===== config.mk =====
export PLATFORM = asap7
export DESIGN_NAME = key_entry_flat
export DESIGN_NICKNAME = d
export VERILOG_FILES = /design/src/rtl/key_entry_if.sv /design/src/rtl/key_entry.sv /design/src/flat_wrapper.sv
export SDC_FILE = /design/constraint.sdc
export NUM_CORES = 1
export LEC_CHECK = 0
export ABC_AREA = 1
export ABC_CLOCK_PERIOD_IN_PS = 379
export BUFFER_PORTS_ARGS = -buffer_cell BUFx2_ASAP7_75t_R
export CAP_MARGIN = 20
export CELL_PAD_IN_SITES_DETAIL_PLACEMENT = 1
export CELL_PAD_IN_SITES_GLOBAL_PLACEMENT = 2
export CORE_UTILIZATION = 42
export CORNER = BC
export CTS_BUF_LIST = BUFx2_ASAP7_75t_R
export DETAILED_ROUTE_END_ITERATION = 10
export PLACE_DENSITY = 0.95
export SKIP_LAST_GASP = 1
export SLEW_MARGIN = 30
export SYNTH_ARGS = -nofsm -noshare
export SYNTH_HDL_FRONTEND = slang
export SYNTH_SLANG_ARGS = --single-unit

===== constraint.sdc =====
# times in ps, capacitances in fF
create_clock -name clock -period 379 [get_ports clock]
set_input_delay 18.95 -clock clock [delete_from_list [all_inputs] [get_ports clock]]
set_output_delay 18.95 -clock clock [all_outputs]
set_load 10 [all_outputs]

===== src/rtl/key_entry_if.sv =====
// Scanner-to-calculator key path: decoded key inputs in, BCD operand and command strobes out.
interface key_entry_if #(
    parameter int DIGITS = 4
);
    logic                  key_valid;
    logic [3:0]            key;
    logic                  keytype;
    logic [4*DIGITS-1:0]   operand;
    logic [2:0]            digit_count;
    logic [1:0]            op_code;
    logic                  op_strobe;
    logic                  equals_strobe;
    logic                  clear_strobe;
    logic                  overflow;

    modport master (
        output key_valid, key, keytype,
        input  operand, digit_count, op_code,
        input  op_strobe, equals_strobe, clear_strobe, overflow
    );

    modport slave (
        input  key_valid, key, keytype,
        output operand, digit_count, op_code,
        output op_strobe, equals_strobe, clear_strobe, overflow
    );
endinterface


===== src/rtl/key_entry.sv =====
// Converts each debounced keypad press into one event: digits build a BCD operand,
// symbol keys raise one-cycle strobes for the calculator core.
module key_entry #(
    parameter int DIGITS         = 4,
    parameter int RELEASE_CYCLES = 16
) (
    input  logic        clock,
    input  logic        reset,
    key_entry_if.slave  bus
);
    localparam int W  = 4 * DIGITS;
    localparam int CW = $clog2(RELEASE_CYCLES + 1);

    typedef enum logic [1:0] {
        IDLE,
        EMIT,
        HELD,
        RELEASE
    } state_t;

    state_t          state;
    logic [CW-1:0]   rel_count;
    logic [W-1:0]    operand_q;
    logic [2:0]      count_q;
    logic [1:0]      op_code_q;
    logic            op_strobe_q;
    logic            equals_strobe_q;
    logic            clear_strobe_q;
    logic            overflow_q;

    // Reset lands in RELEASE with an empty counter, so a key held through reset is never taken.
    always_ff @(posedge clock) begin
        if (reset) begin
            state           <= RELEASE;
            rel_count       <= '0;
            operand_q       <= '0;
            count_q         <= '0;
            op_code_q       <= '0;
            op_strobe_q     <= 1'b0;
            equals_strobe_q <= 1'b0;
            clear_strobe_q  <= 1'b0;
            overflow_q      <= 1'b0;
        end else begin
            op_strobe_q     <= 1'b0;
            equals_strobe_q <= 1'b0;
            clear_strobe_q  <= 1'b0;
            case (state)
                IDLE: begin
                    if (bus.key_valid) begin
                        if (bus.keytype && (bus.key <= 4'd9)) begin
                            if (count_q == 3'(DIGITS)) begin
                                overflow_q <= 1'b1;
                            end else begin
                                operand_q <= (operand_q << 4) | W'(bus.key);
                                count_q   <= count_q + 3'd1;
                            end
                            state <= EMIT;
                        end else if (!bus.keytype && (bus.key >= 4'hA)) begin
                            case (bus.key)
                                4'hE:    equals_strobe_q <= 1'b1;
                                4'hF:    clear_strobe_q  <= 1'b1;
                                default: begin
                                    op_code_q   <= 2'(bus.key - 4'hA);
                                    op_strobe_q <= 1'b1;
                                end
                            endcase
                            state <= EMIT;
                        end else begin
                            state <= HELD;
                        end
                    end
                end
                EMIT: begin
                    // The core samples the operand alongside the strobe, so it is only cleared on exit.
                    if (op_strobe_q || equals_strobe_q || clear_strobe_q) begin
                        operand_q  <= '0;
                        count_q    <= '0;
                        overflow_q <= 1'b0;
                    end
                    state <= HELD;
                end
                HELD: begin
                    if (!bus.key_valid) begin
                        rel_count <= CW'(1);
                        state     <= (RELEASE_CYCLES <= 1) ? IDLE : RELEASE;
                    end
                end
                RELEASE: begin
                    if (bus.key_valid) begin
                        rel_count <= '0;
                        state     <= HELD;
                    end else begin
                        if (rel_count != CW'(RELEASE_CYCLES)) begin
                            rel_count <= rel_count + CW'(1);
                        end
                        if ((int'(rel_count) + 1) >= RELEASE_CYCLES) begin
                            state <= IDLE;
                        end
                    end
                end
                default: state <= RELEASE;
            endcase
        end
    end

    assign bus.operand       = operand_q;
    assign bus.digit_count   = count_q;
    assign bus.op_code       = op_code_q;
    assign bus.op_strobe     = op_strobe_q;
    assign bus.equals_strobe = equals_strobe_q;
    assign bus.clear_strobe  = clear_strobe_q;
    assign bus.overflow      = overflow_q;

    strobes_exclusive: assert property (@(posedge clock) disable iff (reset)
        $onehot0({op_strobe_q, equals_strobe_q, clear_strobe_q}));
endmodule


===== src/flat_wrapper.sv =====
// flat-port wrapper written by rule: the top's interface ports become plain ports
module key_entry_flat 
#(
    parameter int DIGITS         = 4,
    parameter int RELEASE_CYCLES = 16
)
  (clock, reset, bus_key_valid, bus_key, bus_keytype, bus_operand, bus_digit_count, bus_op_code, bus_op_strobe, bus_equals_strobe, bus_clear_strobe, bus_overflow);
  key_entry_if #(.DIGITS(DIGITS)) bus_i ();
  input  logic clock;
  input  logic reset;
  input wire logic [$bits(bus_i.key_valid)-1:0] bus_key_valid;
  input wire logic [$bits(bus_i.key)-1:0] bus_key;
  input wire logic [$bits(bus_i.keytype)-1:0] bus_keytype;
  output wire logic [$bits(bus_i.operand)-1:0] bus_operand;
  output wire logic [$bits(bus_i.digit_count)-1:0] bus_digit_count;
  output wire logic [$bits(bus_i.op_code)-1:0] bus_op_code;
  output wire logic [$bits(bus_i.op_strobe)-1:0] bus_op_strobe;
  output wire logic [$bits(bus_i.equals_strobe)-1:0] bus_equals_strobe;
  output wire logic [$bits(bus_i.clear_strobe)-1:0] bus_clear_strobe;
  output wire logic [$bits(bus_i.overflow)-1:0] bus_overflow;
  assign bus_i.key_valid = bus_key_valid;
  assign bus_i.key = bus_key;
  assign bus_i.keytype = bus_keytype;
  assign bus_operand = bus_i.operand;
  assign bus_digit_count = bus_i.digit_count;
  assign bus_op_code = bus_i.op_code;
  assign bus_op_strobe = bus_i.op_strobe;
  assign bus_equals_strobe = bus_i.equals_strobe;
  assign bus_clear_strobe = bus_i.clear_strobe;
  assign bus_overflow = bus_i.overflow;
  key_entry #(.DIGITS(DIGITS), .RELEASE_CYCLES(RELEASE_CYCLES)) u_core (.clock(clock), .reset(reset), .bus(bus_i));
endmodule

==> flow_metrics.py, run 1 <==
metrics = {
    "outcome": {
        "status": "complete, no violations",
    },
    "synthesis": {
        "dominantRegCellSynth": "DFFHQNx1",
        "synth_cells": 243,
        "synth_nets": 251,
        "yosys.area.top_type": "DFFHQNx1",
        "yosysSeqAreaShare_pct": 29.0,
        "syn_area_um2": 32.2,
        "synth.distinct_cells": 30,
        "synthTopCellsByCount": "INVx1, AOI21x1, DFFHQNx1",
        "yosys-top-cells-area": "DFFHQNx1, AOI21x1, OAI21x1",
        "post-synth-top-count-cell": "INVx1",
        "synth_top_area_share_pct": 29.0,
        "async_flop_share_pct": 0,
        "synth_seq_cells": 32,
        "avgSynthCellArea_um2": 0.133,
        "yosysWarnings": 1,
    },
    "route": {
        "routed-wl-m4_um": 35,
        "dr_total_vias": 1945,
        "ant_nets": 0,
        "drt-initial-drc-count": 25,
        "dr.pass1.iters": 2,
        "dr_wl_m3_um": 257,
        "post_drt_via_cell_ratio": 5.79,
        "routed_wirelength_um": 524,
        "remaining_drc_errors": 0,
        "m2_length_um": 219,
        "wl_per_cell_um": 1.56,
    },
    "clock_tree": {
        "cts_tree": "built",
        "clk_pin_slew_ps": 25,
        "cts_setup_buffers": 0,
        "cts_buffer_depth": 2,
        "clkSinkCount": 32,
        "clk_latency_ps": 38,
        "cts_resized": 0,
        "root_buffer": "BUFx2",
        "holdBufCountCts": 1,
        "cts_buffers": 5,
        "htreeDepth": 2,
    },
    "placed_design": {
        "place_ws_ps": 104,
        "place_congestion": 0.501,
        "dp_hpwl_um": 393,
        "placed_cells": 327,
        "port_buffers": 32,
    },
    "critical_path": {
        "crit_path_end_kind": "register",
        "crit_fanout": 22,
        "start_kind": "register",
        "critPathArrivalTime_ps": 304,
        "path_class": "register to register",
        "cp_data_required_time_ps": 414,
    },
    "floorplanning": {
        "row_count": 32,
        "core-area_um2": 75.1,
        "top_level_ports": 33,
        "die_y_um": 10.8,
        "die_w_um": 10.8,
        "initial_core_util_pct": 42.9,
        "die_area_um2": 116,
    },
    "sta": {
        "final.period_utilization_pct": 71.1,
        "finalSetupViolCount": 0,
        "max_freq_mhz": 3710,
        "holdWs_ps": 4.46,
        "rsz0062_at_grt": "false",
        "maxSlewViolCount": 0,
        "fin_skew_ps": 3.23,
        "hold_viol": 0,
        "period_needed_ps": 269,
        "timing.slew.headroom_pct": 55.6,
        "tns_ps": 0,
        "tightest_slew_ps": 142,
        "setup_slack_ps": 110,
    },
    "power": {
        "powerDensity_mw_per_mm2": 10300,
        "power.internal_w": 0.000196,
        "pwr-share-seq_pct": 41.4,
        "clock_power_share_pct": 19.2,
        "ir_drop_mv": 2.60,
        "p_total_w": 0.000363,
        "swShare_pct": 46.1,
        "power.switching_w": 0.000168,
        "comb_power_share_pct": 39.4,
        "leakage_nw": 20.5,
    },
    "job": {
        "drv_cap": 0,
    },
    "global_route": {
        "grt_use_total_pct": 6.18,
        "grt_max_degree": 29,
        "grt_pass1_wl_um": 908,
        "grt-ovfl-total": 0,
        "grt_pass1_vias": 2034,
    },
    "final_layout": {
        "stdcell_count": 336,
        "seq_area_um2": 9.33,
        "layout-drive-gt1-share_pct": 25.7,
        "n_fill_cell": 502,
        "multi_input_area_um2": 18.9,
        "syn_to_final_growth_pct": 9.42,
        "diodes": 0,
        "nets": 279,
    },
    "worst_hold_path": {
        "hold_path_class": "primary input to register",
    },
}
[per-layer routing]
layer	GRT usage [%]	part of all wire [%]
M2	13.7	42
M5	1.98	2.1
M4	2.15	6.7
M6	0	0
M3	12.3	49
M7	0	0
[cell usage in the layout, fill, tap and decap left out, drive strengths merged, types with 5 or more instances in the layout]
cell	count
AO21	6
AOI21	32
INV	45
AND2	5
NOR2	32
BUF	40
DFFHQN	32
NAND3	24
NAND2	16
OAI21	28
[final cells by class]
type | count | share of cell area (%)
flip-flops and latches | 32 | 26.5
multi-input cells | 155 | 53.7
clock buffers | 6 | 1.24
repair buffers | 34 | 7.07
well taps | 64 | 5.30
inverters | 43 | 5.83
clock inverters | 2 | 0.372
[worst paths after layout]
kind / startpoint / to / slack (ps) / cells past startpoint
min: bus_key[0] / u_core.bus.clear_strobe / 4 / 3
min reg2reg: u_core.bus.op_code[1] / u_core.bus.op_code[1] / 38 / 1
max: u_core.state[1] / u_core.bus.operand[15] / 110 / 7
max reg2reg: u_core.state[1] / u_core.bus.operand[15] / 110 / 7
[critical path: stages (launching register included)]
cell	delay, ps
DFFHQNx1	77
INVx8	11
NOR2x2	41
INVx2	11
OAI21x1	19
NOR2x2	60
NAND3x1	28
AOI21x1	9
[per-stage QoR]
| step | util [%] | cell area (um^2) |
|---|---|---|
| finish | 46.9 | 35.2 |
| global route | 46.9 | 35.2 |
| CTS | 46.9 | 35.2 |
| detailed placement | 46.1 | 34.6 |
| global placement | 46.1 | 34.6 |
| floorplan | - | 32.2 |
[power groups by stage]
stage	combinational, W	sequential (W)	clock [W]
2_1_floorplan	0.000154	0.000149	0
3_3_place_gp	0.000143	0.000155	0
3_5_place_dp	0.000144	0.000156	0
4_1_cts	0.000145	0.000150	0.0000709
5_1_grt	0.000150	0.000151	0.0000753
6_report	0.000143	0.000150	0.0000699
[registers in the layout, summed over array words and instances, names as in the netlist]
| signal | cells |
|---|---|
| u_core.bus.clear_strobe | 1 |
| u_core.bus.op_strobe | 1 |
| u_core.bus.op_code | 2 |
| u_core.state | 2 |
| u_core.bus.overflow | 1 |
| u_core.bus.digit_count | 3 |
| u_core.bus.operand | 16 |
| u_core.bus.equals_strobe | 1 |
| u_core.rel_count | 5 |
[cell families (layout without fill, tap and decap cells)]
kind of cell / Yosys count / after routing / synth area share, %
and+or+nand+nor: 86 / 86 / 34.2
AOI/OAI and AO/OA: 69 / 69 / 24.6
buffers and inverters: 56 / 85 / 12.3
DFF: 32 / 32 / 29.0
(Power assumes the default switching activity.)
==> inputs of run 2 (changes only) <==
- ABC_CLOCK_PERIOD_IN_PS: 379 -> 250
- CORE_UTILIZATION: 42 -> 39
- PLACE_DENSITY: 0.95 -> 0.91
- clock period: 379 -> 250 ps (I/O delays scaled with it)
==> run 2 against run 1 <==
Register-to-register slack got worse by 77 ps; critical path depth down 1; power grew 53%; non-clock buffer count up 9; combinational power grew 59%; maximum frequency up 24%; sequential share of layout area shrank 0.54 points; setup slack worse by 77 ps; core utilization shrank 2.1 points; first-iteration DRC count increased by 64%; clock skew down 0.054 ps; hold slack worse by 2.3 ps; critical endpoint is now u_core.bus.operand[2]; largest cell class unchanged.
==> flow_metrics.py, run 2 (synthesis results as in run 1) <==
metrics = {
    "outcome": {
        "status": "complete, no violations",
    },
    "route": {
        "dr_total_vias": 1983,
        "routed_wirelength_um": 553,
        "wl_per_cell_um": 1.60,
        "post_drt_via_cell_ratio": 5.73,
        "drt-initial-drc-count": 41,
        "ant_nets": 0,
        "remaining_drc_errors": 0,
        "dr.pass1.iters": 3,
    },
    "sta": {
        "tns_ps": 0,
        "max_freq_mhz": 4610,
        "timing.slew.headroom_pct": 71.7,
        "period_needed_ps": 217,
        "fin_skew_ps": 3.18,
        "tightest_slew_ps": 90.4,
        "rsz0062_at_grt": "false",
        "finalSetupViolCount": 0,
        "hold_viol": 0,
        "maxSlewViolCount": 0,
        "holdWs_ps": 2.18,
        "final.period_utilization_pct": 86.8,
    },
    "final_layout": {
        "fin_util_pct": 44.8,
        "layout-drive-gt1-share_pct": 27.9,
        "diodes": 0,
        "most-common-layout-cells": "BUFx2, INVx1, AOI21x1, DFFHQNx1, NOR2x1",
        "n_fill_cell": 541,
        "multi_input_area_um2": 18.9,
        "seq_area_um2": 9.33,
        "stdcell_count": 346,
        "nets": 288,
        "layout_commonest_cell": "BUFx2",
        "syn_to_final_growth_pct": 11.7,
        "largest_reg_flops": 16,
    },
    "critical_path": {
        "path_class": "register to register",
        "crit_fanout": 12,
        "r2r_setup_slack_ps": 33,
        "cp_data_required_time_ps": 276,
        "crit_path_end_kind": "register",
        "r2r-start": "u_core.state[1]",
        "start_kind": "register",
        "reg2reg_to": "u_core.bus.operand[2]",
        "critPathArrivalTime_ps": 243,
        "rr_worst_depth": 6,
    },
    "worst_hold_path": {
        "hp-start": "bus_key[3]",
        "hold-path-cell-count": 3,
        "hold_path_class": "primary input to register",
        "min_to": "u_core.bus.equals_strobe",
    },
    "power": {
        "ir_drop_mv": 3.84,
        "powerDensity_mw_per_mm2": 15500,
        "leakage_nw": 21.1,
    },
    "floorplanning": {
        "die_y_um": 11.1,
        "die_w_um": 11.1,
        "core-area_um2": 80.4,
        "row_count": 33,
        "initial_core_util_pct": 40.1,
        "top_level_ports": 33,
        "die_area_um2": 123,
    },
    "clock_tree": {
        "cts_buffer_depth": 2,
        "cts_setup_buffers": 0,
        "clk_latency_ps": 37,
        "cts_tree": "built",
        "root_buffer": "BUFx2",
        "holdBufCountCts": 4,
        "clk_pin_slew_ps": 23,
        "cts_buffers": 5,
        "clkSinkCount": 32,
        "cts_resized": 0,
        "htreeDepth": 2,
    },
    "global_route": {
        "grt_pass1_wl_um": 928,
        "grt_use_total_pct": 5.93,
        "grt-ovfl-total": 0,
        "grt_pass1_vias": 2049,
        "grt_max_degree": 20,
    },
    "placed_design": {
        "dp_hpwl_um": 419,
        "port_buffers": 32,
        "placed_cells": 335,
        "place_congestion": 0.504,
    },
    "job": {
        "drv_cap": 0,
    },
}
## run 2: how the worst max path moves through the flow
| stage | startpoint | end |
|---|---|---|
| 2_1_floorplan | u_core.bus.digit_count[2] | u_core.bus.operand[6] |
| 3_3_place_gp | u_core.state[1] | u_core.bus.operand[5] |
| 3_5_place_dp | u_core.state[1] | u_core.bus.operand[2] |
| 4_1_cts | u_core.state[1] | u_core.bus.operand[2] |
| 5_1_grt | u_core.state[1] | u_core.bus.operand[2] |
| 6_report | u_core.state[1] | u_core.bus.operand[2] |
## run 2: per-stage QoR
step	cell area (um^2)	setup WS, ps	power, W
2_1_floorplan	32.2	61.7	0.000460
3_3_place_gp	35.2	42.1	0.000462
3_5_place_dp	35.2	38.5	0.000464
4_1_cts	36.0	33.7	0.000561
5_1_grt	36.0	27.1	0.000577
6_report	36.0	33.1	0.000556
## run 2: area by class of cell
cell class | count | share of cell area (%)
inverter | 43 | 5.72
multi-input combinational | 155 | 52.6
tap | 66 | 5.35
clock buffer | 6 | 1.22
timing repair buffer | 43 | 9.00
clock inverter | 1 | 0.162
sequential | 32 | 25.9
## run 2: power by group
part           switching (W)  leakage, nW  internal, W  total (W)
Sequential         0.0000182         5.22     0.000209   0.000228
Clock              0.0000671        0.294    0.0000334   0.000100
Combinational       0.000169         15.6    0.0000592   0.000228
Total               0.000254         21.1     0.000302   0.000556
## run 2: metal layers
metal	share of wire [%]	global-route usage, %	vias to the layer above	wire length, um
M1	-	-	842	-
M2	42	12.9	1073	232
M3	49	11.6	52	269
M4	6.5	2.50	16	36
M5	2.5	1.98	0	14
M6	0	0	0	0
M7	0	0	-	0
## run 2: worst max-delay path: stages, from the launching register on
cell and delay, ps:
DFFHQNx1 74, NAND3x1 36, OAI21x1 21, NOR2x2 10
BUFx3 36, NAND3x1 13, AOI21x1 11
==> inputs of run 3 (changes only) <==
- CORE_MARGIN: not set -> 1.2
- CTS_CLUSTER_SIZE: not set -> 24
- GPL_TIMING_DRIVEN: not set -> 0
==> run 3 against run 2 <==
Via count grew 3.7%; sequential power shrank 4%; clock power is essentially flat; maximum frequency grew 7.7%; setup slack gained 16 ps; die area grew 7.3%; first-iteration DRC count grew 7.3%; largest cell class unchanged; count of clock-buffer cells in the layout shrank 1; register-to-register slack gained 16 ps.
==> flow_metrics.py, run 3 (synthesis results as in run 1) <==
metrics = {
    "outcome": {
        "status": "complete, no violations",
    },
    "critical_path": {
        "start_kind": "register",
        "rr_worst_depth": 7,
        "crit_fanout": 10,
        "cp_data_required_time_ps": 275,
        "crit_path_end_kind": "register",
        "path_class": "register to register",
        "critPathArrivalTime_ps": 227,
    },
    "floorplanning": {
        "row_count": 33,
        "die_y_um": 11.5,
        "die_area_um2": 132,
        "die_w_um": 11.5,
        "initial_core_util_pct": 40.1,
        "core-area_um2": 80.4,
        "top_level_ports": 33,
    },
    "clock_tree": {
        "htreeDepth": 2,
        "cts_resized": 0,
        "holdBufCountCts": 5,
        "cts_buffer_depth": 2,
        "clk_latency_ps": 38,
        "clk_pin_slew_ps": 23,
        "cts_setup_buffers": 0,
        "clkSinkCount": 32,
        "root_buffer": "BUFx2",
        "cts_buffers": 5,
        "cts_tree": "built",
    },
    "final_layout": {
        "largest_reg_flops": 16,
        "most-common-layout-cells": "BUFx2, INVx1, AOI21x1, DFFHQNx1, NOR2x1",
        "nets": 294,
        "layout_commonest_cell": "BUFx2",
        "n_fill_cell": 545,
        "multi_input_area_um2": 18.9,
        "diodes": 0,
        "syn_to_final_growth_pct": 15.8,
        "stdcell_count": 353,
        "seq_area_um2": 9.33,
        "layout-drive-gt1-share_pct": 29.6,
    },
    "route": {
        "post_drt_via_cell_ratio": 5.82,
        "routed_wirelength_um": 570,
        "remaining_drc_errors": 0,
        "drt-initial-drc-count": 44,
        "routed-wl-m4_um": 37,
        "dr.pass1.iters": 2,
        "wl_per_cell_um": 1.61,
        "dr_wl_m3_um": 262,
        "dr_total_vias": 2056,
        "m2_length_um": 256,
        "ant_nets": 0,
    },
    "global_route": {
        "grt_use_total_pct": 5.57,
        "grt-ovfl-total": 0,
        "grt_pass1_vias": 2047,
        "grt_pass1_wl_um": 962,
        "grt_max_degree": 11,
    },
    "sta": {
        "final.period_utilization_pct": 80.5,
        "max_freq_mhz": 4970,
        "hold_viol": 0,
        "tightest_slew_ps": 59.6,
        "period_needed_ps": 201,
        "maxSlewViolCount": 0,
        "timing.slew.headroom_pct": 81.4,
        "rsz0062_at_grt": "false",
        "tns_ps": 0,
        "finalSetupViolCount": 0,
        "fin_skew_ps": 3.68,
    },
    "placed_design": {
        "placed_cells": 340,
        "port_buffers": 31,
        "dp_hpwl_um": 445,
        "place_congestion": 0.513,
    },
    "power": {
        "powerDensity_mw_per_mm2": 15600,
        "ir_drop_mv": 3.57,
        "leakage_nw": 22.5,
    },
    "worst_hold_path": {
        "hold_path_class": "primary input to register",
        "hold-path-cell-count": 3,
    },
    "job": {
        "drv_cap": 0,
    },
}
==> run 3: changes by cell type in the layout (fill, tap and decap cells not counted) <==
cell     change
BUFx12       +1
INVx2        +2
BUFx16f      +1
BUFx12f      +2
BUFx2        +5
BUFx3        -5
BUFx10       +1
==> run 3: stage by stage <==
step	total power (W)	hold slack [ps]	utilization (%)	area, um^2	worst slack, ps
CTS	0.000589	0.827	46.4	37.3	50.0
floorplan	0.000460	12.6	-	32.2	61.7
global placement	0.000488	26.7	45.3	36.4	56.0
finish	0.000582	1.82	46.4	37.3	48.6
global route	0.000604	0.681	46.4	37.3	42.4
detailed placement	0.000490	27.2	45.3	36.4	53.2
==> run 3: metal layers <==
layer / part of all wire (%) / vias to the layer above / track usage [%]
M1: - / 855 / -
M2: 45 / 1118 / 13.2
M3: 46 / 65 / 10.2
M4: 6.5 / 18 / 2.18
M5: 2.6 / 0 / 1.67
M6: 0 / 0 / 0
M7: 0 / - / 0
==> run 3: worst paths after layout <==
check                           start                         to  slack (ps)
setup reg to reg      u_core.state[0]  u_core.bus.digit_count[1]          49
hold / removal             bus_key[3]   u_core.bus.equals_strobe           2
hold reg to reg   u_core.bus.overflow        u_core.bus.overflow          37
setup / recovery      u_core.state[0]  u_core.bus.digit_count[1]          49
==> run 3: worst max-delay path, cell delays in order (launching register included) <==
cell and delay, ps:
DFFHQNx1 45, BUFx16f 21, NAND3x1 19, OAI21x1 19, NOR2x2 31, BUFx12f 27, NAND3x2 8, AOI21x1 9
==> run 3: power breakdown <==
| part | switching (W) | leakage (nW) | internal (W) | total, W |
|---|---|---|---|---|
| Combinational | 0.000183 | 17.0 | 0.0000798 | 0.000262 |
| Sequential | 0.00000941 | 5.22 | 0.000209 | 0.000219 |
| Clock | 0.0000701 | 0.315 | 0.0000309 | 0.000101 |
| Total | 0.000262 | 22.5 | 0.000320 | 0.000582 |
==> run 3: final cells by class <==
class                      count  area share (%)
buffer                        13            5.08
clock buffer                   5           0.977
clock inverter                 3           0.469
inverter                      43            5.51
multi-input combinational    155            50.7
sequential                    32            25.0
tap                           66            5.16
timing repair buffer          36            7.04
